`src/rtl/fetch_ctrl.sv`:
```
// ---------------------------------------------------------------------------
// fetch_ctrl
//   Program-counter / fetch sequencer for a 2**PC_W-deep instruction ROM.
//   Start launches a program at address 0. The PC then advances every cycle,
//   or is redirected through a small writable branch-target LUT on Jump or a
//   taken BranchEn. The run ends on Halt or when the watchdog instruction
//   budget is used up, and the block then reports Done.
//
// Ports
//   Clk          clock, all state changes on the rising edge
//   Reset        synchronous, active-high; aborts any run and clears the LUT
//   Start        launch a program at PC 0 (honoured in IDLE/DONE only)
//   Halt         decoder: the current instruction is a halt
//   Jump         decoder: unconditional branch through lut[LutIdx]
//   BranchEn     decoder/ALU: conditional branch taken, through lut[LutIdx]
//   LutIdx       LUT index taken from the instruction immediate
//   LutWe        LUT write strobe (accepted in IDLE/DONE only)
//   LutWAddr     LUT write index
//   LutWData     LUT write data (branch target address)
//   InstAddress  current PC, driven straight from the PC register
//   Busy         high while a program runs
//   Done         high once a program has stopped
//   Timeout      high in DONE when the watchdog stopped the run
//   InstCount    instructions issued in the current/last run (saturating)
// ---------------------------------------------------------------------------
module fetch_ctrl #(
  parameter int unsigned PC_W    = 7,
  parameter int unsigned LUT_AW  = 3,
  parameter int unsigned CNT_W   = 16,
  parameter int unsigned TIMEOUT = 1000
) (
  input  logic              Clk,
  input  logic              Reset,
  input  logic              Start,
  input  logic              Halt,
  input  logic              Jump,
  input  logic              BranchEn,
  input  logic [LUT_AW-1:0] LutIdx,
  input  logic              LutWe,
  input  logic [LUT_AW-1:0] LutWAddr,
  input  logic [PC_W-1:0]   LutWData,
  output logic [PC_W-1:0]   InstAddress,
  output logic              Busy,
  output logic              Done,
  output logic              Timeout,
  output logic [CNT_W-1:0]  InstCount
);

  typedef enum logic [1:0] {
    S_IDLE = 2'd0,
    S_RUN  = 2'd1,
    S_DONE = 2'd2
  } state_e;

  localparam int unsigned LUT_N = 2 ** LUT_AW;

  state_e            state_q, state_d;
  logic [PC_W-1:0]   pc_q, pc_d;
  logic [CNT_W-1:0]  cnt_q, cnt_d;
  logic              timeout_q, timeout_d;
  logic [PC_W-1:0]   lut_q [LUT_N];
  logic              lut_we;
  logic [CNT_W-1:0]  cnt_inc;
  logic              wdog_hit;

  // Saturating increment: the counter sticks at all-ones instead of wrapping.
  assign cnt_inc  = (cnt_q == '1) ? cnt_q : cnt_q + CNT_W'(1);
  // Compared at 32 bits so a TIMEOUT beyond the counter range never matches.
  assign wdog_hit = (TIMEOUT != 0) && (32'(cnt_inc) == TIMEOUT);

  always_comb begin
    // NOTE: every signal driven here gets a default first, so no path through
    // the case statement can leave one unassigned and infer a latch.
    state_d   = state_q;
    pc_d      = pc_q;
    cnt_d     = cnt_q;
    timeout_d = timeout_q;
    lut_we    = 1'b0;

    unique case (state_q)
      S_IDLE, S_DONE: begin
        lut_we = LutWe;
        if (Start) begin
          state_d   = S_RUN;
          pc_d      = '0;
          cnt_d     = '0;
          timeout_d = 1'b0;
        end
      end
      S_RUN: begin
        cnt_d = cnt_inc;
        if (Halt) begin
          state_d = S_DONE;                // PC holds on the halt instruction
        end else if (wdog_hit) begin
          state_d   = S_DONE;
          timeout_d = 1'b1;
        end else if (Jump || BranchEn) begin
          pc_d = lut_q[LutIdx];
        end else begin
          pc_d = pc_q + PC_W'(1);          // wraps silently at the top of the ROM
        end
      end
      default: state_d = S_IDLE;
    endcase
  end

  // NOTE: all state registers use non-blocking assignments so every flop
  // samples the pre-edge values regardless of statement order.
  always_ff @(posedge Clk) begin
    if (Reset) begin
      state_q   <= S_IDLE;
      pc_q      <= '0;
      cnt_q     <= '0;
      timeout_q <= 1'b0;
    end else begin
      state_q   <= state_d;
      pc_q      <= pc_d;
      cnt_q     <= cnt_d;
      timeout_q <= timeout_d;
    end
  end

  // NOTE: the LUT is a handful of flops that must read as zero after Reset,
  // so it is reset explicitly rather than left as an uninitialised RAM.
  always_ff @(posedge Clk) begin
    if (Reset) begin
      for (int i = 0; i < LUT_N; i++) lut_q[i] <= '0;
    end else if (lut_we) begin
      lut_q[LutWAddr] <= LutWData;
    end
  end

  assign InstAddress = pc_q;
  assign Busy        = (state_q == S_RUN);
  assign Done        = (state_q == S_DONE);
  assign Timeout     = timeout_q;
  assign InstCount   = cnt_q;

endmodule
```
`config.mk`:
```
export PLATFORM = asap7
export DESIGN_NAME = fetch_ctrl
export DESIGN_NICKNAME = d
export VERILOG_FILES = /design/src/rtl/fetch_ctrl.sv
export SDC_FILE = /design/constraint.sdc
export NUM_CORES = 1
export LEC_CHECK = 0
export BUFFER_PORTS_ARGS = -buffer_cell BUFx2_ASAP7_75t_R
export CORE_AREA = 2 2 15 15.2
export CORNER = TC
export CTS_BUF_LIST = BUFx8_ASAP7_75t_R BUFx16f_ASAP7_75t_R
export CTS_CLUSTER_DIAMETER = 8
export DETAILED_ROUTE_END_ITERATION = 16
export DIE_AREA = 0 0 17 17.2
export PLACE_DENSITY = 0.59
export SLEW_MARGIN = 20
export SYNTH_ARGS = -nofsm -noshare
export SYNTH_HDL_FRONTEND = slang
export SYNTH_SLANG_ARGS = --single-unit
```
`constraint.sdc`:
```
# times in ps, capacitances in fF
create_clock -name Clk -period 773 [get_ports Clk]
set_input_delay 77.3 -clock Clk [delete_from_list [all_inputs] [get_ports Clk]]
set_output_delay 77.3 -clock Clk [all_outputs]
set_load 5 [all_outputs]
```
## Yosys cells after proc, flatten, opt, wreduce, memory -nomap -nowiden

Memory sizes are Yosys's and may differ from the RTL's.
Cells that the tools add are included.

- Output and inout port bits: 26
- Flip-flop bits (word level): 26
- Memories kept: 1
- Word-level logic and storage cells: 50
- Input bits: 20
- Bits in writable memories: 56

Memory list:

| name | depth | bits a word | read ports | clocked after memory_dff | wr ports | RTL line | source |
|---|---|---|---|---|---|---|---|
| lut_q | 8 | 7 | 1 | 0 | 8 | 61 | `logic [PC_W-1:0] lut_q [LUT_N];` |

- Reduce and logical (&&, ||, !) cells: 9
- Mux-type cells: 25
- Add/sub/neg operators: 2
- Equality and inequality tests: 9

Operators by type and width:

| cell | number |
|---|---|
| $mux 7 | 5 |
| $mux 16 | 2 |
| $pmux 16 s2 | 1 |
| $add 16x1->16 const B | 1 |
| $eq 16x10->1 const B | 1 |
| $eq 16x16->1 const B | 1 |
| $pmux 7 s2 | 1 |
| $mux 1 | 10 |
| $reduce_and 4->1 | 2 |
| $add 7x1->7 const B | 1 |
| $reduce_or 7->1 | 1 |
| $mux 2 | 3 |
| $ne 2x2->1 const B | 3 |
| $pmux 2 s2 | 1 |
| $reduce_and 2->1 | 2 |
| $mux 3 | 1 |
| $ne 3x2->1 const B | 1 |
| $eq 2x1->1 const B | 1 |
| $eq 2x2->1 const B | 1 |
| $logic_not 2->1 | 1 |
| $ne 2x1->1 const B | 1 |
| $pmux 1 s2 | 1 |
| $reduce_bool 2->1 | 1 |
| $reduce_or 2->1 | 1 |
| $logic_or 1x1->1 | 1 |

## Longest topological paths before layout

- Word-level depth: 8
- Mapped depth: 10

## Worst setup path before layout

OpenSTA, ideal clock, no wires.

- Kind: register to register
- Start point: register cnt_q[1] (netlist: InstCount[1])
- End point: register pc_q[3] (netlist: InstAddress[3])
- Path slack: 414.8 ps
- Arrival: 336.6 ps
- Path buffers: 2
- Stages on the path, launching flop included: 10
- Clock period less this slack: 358.2 ps
- Required time: 751.4 ps
- Path through: DFFHQNx1 -> OR5x2 -> BUFx6f -> OA31x2 -> AOI211x1 -> AND5x2 -> NOR2x2 -> BUFx6f -> OR3x1 -> AOI21x1

- Word-level cells in the longest chain between the ends: 5

Ends and longest elaborated chain:

| item | RTL line | source |
|---|---|---|
| start, declared | 59 | `logic [CNT_W-1:0] cnt_q, cnt_d;` |
| start signal, assigned | 118 | `cnt_q <= cnt_d;` |
| $add 16x1->16 or $eq 16x16->1 (tied branches) | 67 | `assign cnt_inc = (cnt_q == '1) ? cnt_q : cnt_q + CNT_W'(1);` |
| $mux 16 (*) | 67 |  |
| $eq 16x10->1 (*) | 69 | `assign wdog_hit = (TIMEOUT != 0) && (32'(cnt_inc) == TIMEOUT);` |
| $ne 2x2->1 (no source line) (*) | -- |  |
| $reduce_and 4->1 (no source line) (*) | -- |  |
| end signal, assigned | 117 | `pc_q <= pc_d;` |
| end, declared | 58 | `logic [PC_W-1:0] pc_q, pc_d;` |

Mark *: on every way between the ends. The rest lies on a longest branch, timed or not.
A chain may end at the register's enable or synchronous reset.

## Final worst setup path

- Start point: register state_q[0]
- End point: output port Busy

- Word-level cells in the longest chain between the ends: 1

Ends and longest elaborated chain:

| item | RTL line | source |
|---|---|---|
| start, declared | 57 | `state_e state_q, state_d;` |
| start signal, assigned | 116 | `state_q <= state_d;` |
| $eq 2x1->1 | 134 | `assign Busy = (state_q == S_RUN);` |
| end, declared | 43 | `output logic Busy,` |

No other way between the ends.

==> reports/results.txt <==
Mapped Cells -> 574
ant diodes -> 0
post-cts sizing count -> 0
core area -> 167 µm²
Netlist cell types -> 33
Syn Nets -> 594
site row count -> 48
Yosys top cell by area -> DFFHQNx1
Mean Syn Cell Area -> 0.114 µm²
Hold WC Path Type -> input port to register
Async S/R FF share, synth -> 0%
root buffer cell -> BUFx8
Lkg Pwr -> 65.4 nW
relative slew slack -> 34.4%
crit path max fanout -> 23
final setup TNS -> 0 ps
first-pass GRT wire length -> 2.23 mm
number of filler cells placed in the layout -> 885
drt first pass iters -> 3
Slew @ Worst Pin -> 210 ps
outcome -> completed
die width -> 17 µm
Peak Freq -> 2210 MHz
final instance count without filler cells -> 699
layout cell share with drive strength beyond 1 -> 24.4%
htree depth -> 3
Top Layer Used -> M5
DRC viols -> 0
DP Area -> 69.2 µm²
CTS buffer count -> 9
DR WL M4 -> 114 µm
area of the multi-input gates -> 34.3 µm²
vias -> 4892
worst-skew pair later-pin latency -> 56 ps
CTS tree -> built
Mapped Area -> 65.7 µm²
YS warnings -> 1
I/O Buffers -> 45
Final ANT Viol Nets -> 0
Synth-to-Final Area Change -> 9.17%
Synth area leaders -> DFFHQNx1 36%, AO21x1 11%, OR3x1 9.9%
WP data required -> 696 ps
clock skew -> 4.16 ps
Vias/cell -> 7.00
slowest CP cell -> NAND2x1
clock buffer depth -> 2
Die H -> 17.2 µm
Final GP Congestion -> 0.545
clock-pin slew on the worst setup and hold paths -> 19 ps
unrepaired setup endpoints after global routing -> false
hold_buf cts -> 0
Critical Path Source Type -> register
Final setup viols -> 0
number of max-cap violations -> 0
wl on M2 -> 641 µm
wire per inst -> 2.05 µm
fin crit period -> 452 ps
final hold violation count -> 0
gr usage total -> 5.88%
fin. max-slew vios -> 0
clock sink count -> 82
# Post-CTS Setup Buffers -> 0
WS Path Type -> register to primary output
data arrival time of the critical path -> 375 ps
Routed M3 length -> 651 µm
Die ar. -> 292 µm²
final WL -> 1.44 mm
GRT overflow -> 0
CP cell instances -> INVx1, NAND2x1, INVx1, BUFx2
largest incremental delay on the critical path -> 90 ps
sequential cell area -> 23.9 µm²
NumNets Final -> 618
DP Wirelength -> 980 µm
CP Capture Type -> primary output
sequential fraction of the synthesis area -> 36.4%
# placed instances -> 683
post-synthesis register bit count -> 82
Synth top area share -> 36.4%
period utilization -> 58.5%
Power Dens Cells -> 3780 nW/µm²
1st-iter DRT viols -> 91
Non-Filler Cell Area, Final -> 71.7 µm²
vias in the first global route -> 4356
Initial Util -> 39.3%
Max IR drop VDD -> 1.11 mV
Most common cell on crit path -> INVx1
Synth Flop Type -> DFFHQNx1
post-layout util -> 42.9%
# IOs -> 46
Final Power -> 0.271 mW
largest net degree at the start of global routing -> 68
==> cell type report <==
type	count	area share [%]
Clock inverter	5	0.590
Timing Repair Buffer	46	4.70
Tap cell	96	3.90
Inverter	110	6.71
Multi-Input combinational cell	349	47.9
Sequential cell	82	33.4
Clock buffer	11	2.89
==> state kept, by name, indices dropped and copies added (netlist names) <==
register	cells
Timeout	1
lut_q	56
InstCount	16
InstAddress	7
state_q	2
==> routing by layer <==
layer  vias up  global-route usage [%]
M7           -                       0
M6           0                       0
M5           0                    1.43
M4          36                    1.90
M3         232                    10.8
M2        2646                    14.6
M1        1978                       -
==> critical path: cells and delay by family (launching register included) <==
kind	cells	cell delay [ps]
and+or+nand+nor	1	90
DFF	1	88
buffers and inverters	3	137
==> logic make-up (layout without fill, tap and decap cells) <==
| family | count (synthesis) | after routing | share of synthesized area [%] |
|---|---|---|---|
| flip-flops | 82 | 82 | 36.4 |
| buffers and inverters | 143 | 172 | 11.3 |
| AND/OR/NAND/NOR | 178 | 178 | 24.8 |
| XOR/XNOR | 3 | 3 | 0.733 |
| AO/OA/AOI/OAI | 168 | 168 | 26.8 |
==> power breakdown <==
group	switching, mW	total [mW]	internal (mW)
combinational	0.0194	0.0336	0.0142
clock	0.0493	0.105	0.0558
sequential	0.00249	0.132	0.130
total	0.0712	0.271	0.200
==> synth_stat cells, types with 4 or more instances <==
cell      number
OR4x1          4
NAND2x1       29
OA211x2       23
AOI21x1        8
INVx1        110
NOR2x1        19
BUFx2         29
DFFHQNx1      82
OAI21x1        6
OAI22x1        4
AND3x1        16
OR2x2          6
OR3x1         74
AO32x1         9
OA21x2        27
AO21x1        81
AO221x1        4
AND4x1         4
AND2x2        17
==> per-stage QoR <==
stage / worst slack, ps / hold WS (ps)
detailed placement: 381 / 67.0
floorplan: 415 / 56.9
global placement: 384 / 66.3
finish: 321 / 54.8
CTS: 321 / 53.3
global route: 304 / 53.8
==> layout by cell type, fill, tap and decap left out, drive strengths merged <==
| cell | count |
|---|---|
| AND4 | 4 |
| OA211 | 23 |
| AND5 | 2 |
| OAI21 | 6 |
| AO21 | 81 |
| AND2 | 17 |
| AO32 | 9 |
| AOI211 | 1 |
| AO31 | 1 |
| OAI22 | 4 |
| BUF | 57 |
| OA31 | 3 |
| OR3 | 74 |
| OR5 | 1 |
| INV | 115 |
| OA21 | 27 |
| AOI21 | 8 |
| DFFHQN | 82 |
| NOR2 | 20 |
| NAND2 | 29 |
| AND3 | 16 |
| XNOR2 | 3 |
| AO221 | 4 |
| OR2 | 7 |
| AO22 | 1 |
| OR4 | 6 |
| NOR3 | 2 |
==> final timing paths <==
kind	from	end	slack (ps)	cells past startpoint
worst max-delay path	state_q[0]	Busy	321	4
worst min-delay path	LutWData[2]	lut_q[7][2]	55	2
worst max register to register	InstCount[1]	InstAddress[2]	379	7
worst min register to register	InstCount[15]	InstCount[15]	67	1
(Power assumes the default switching activity.)
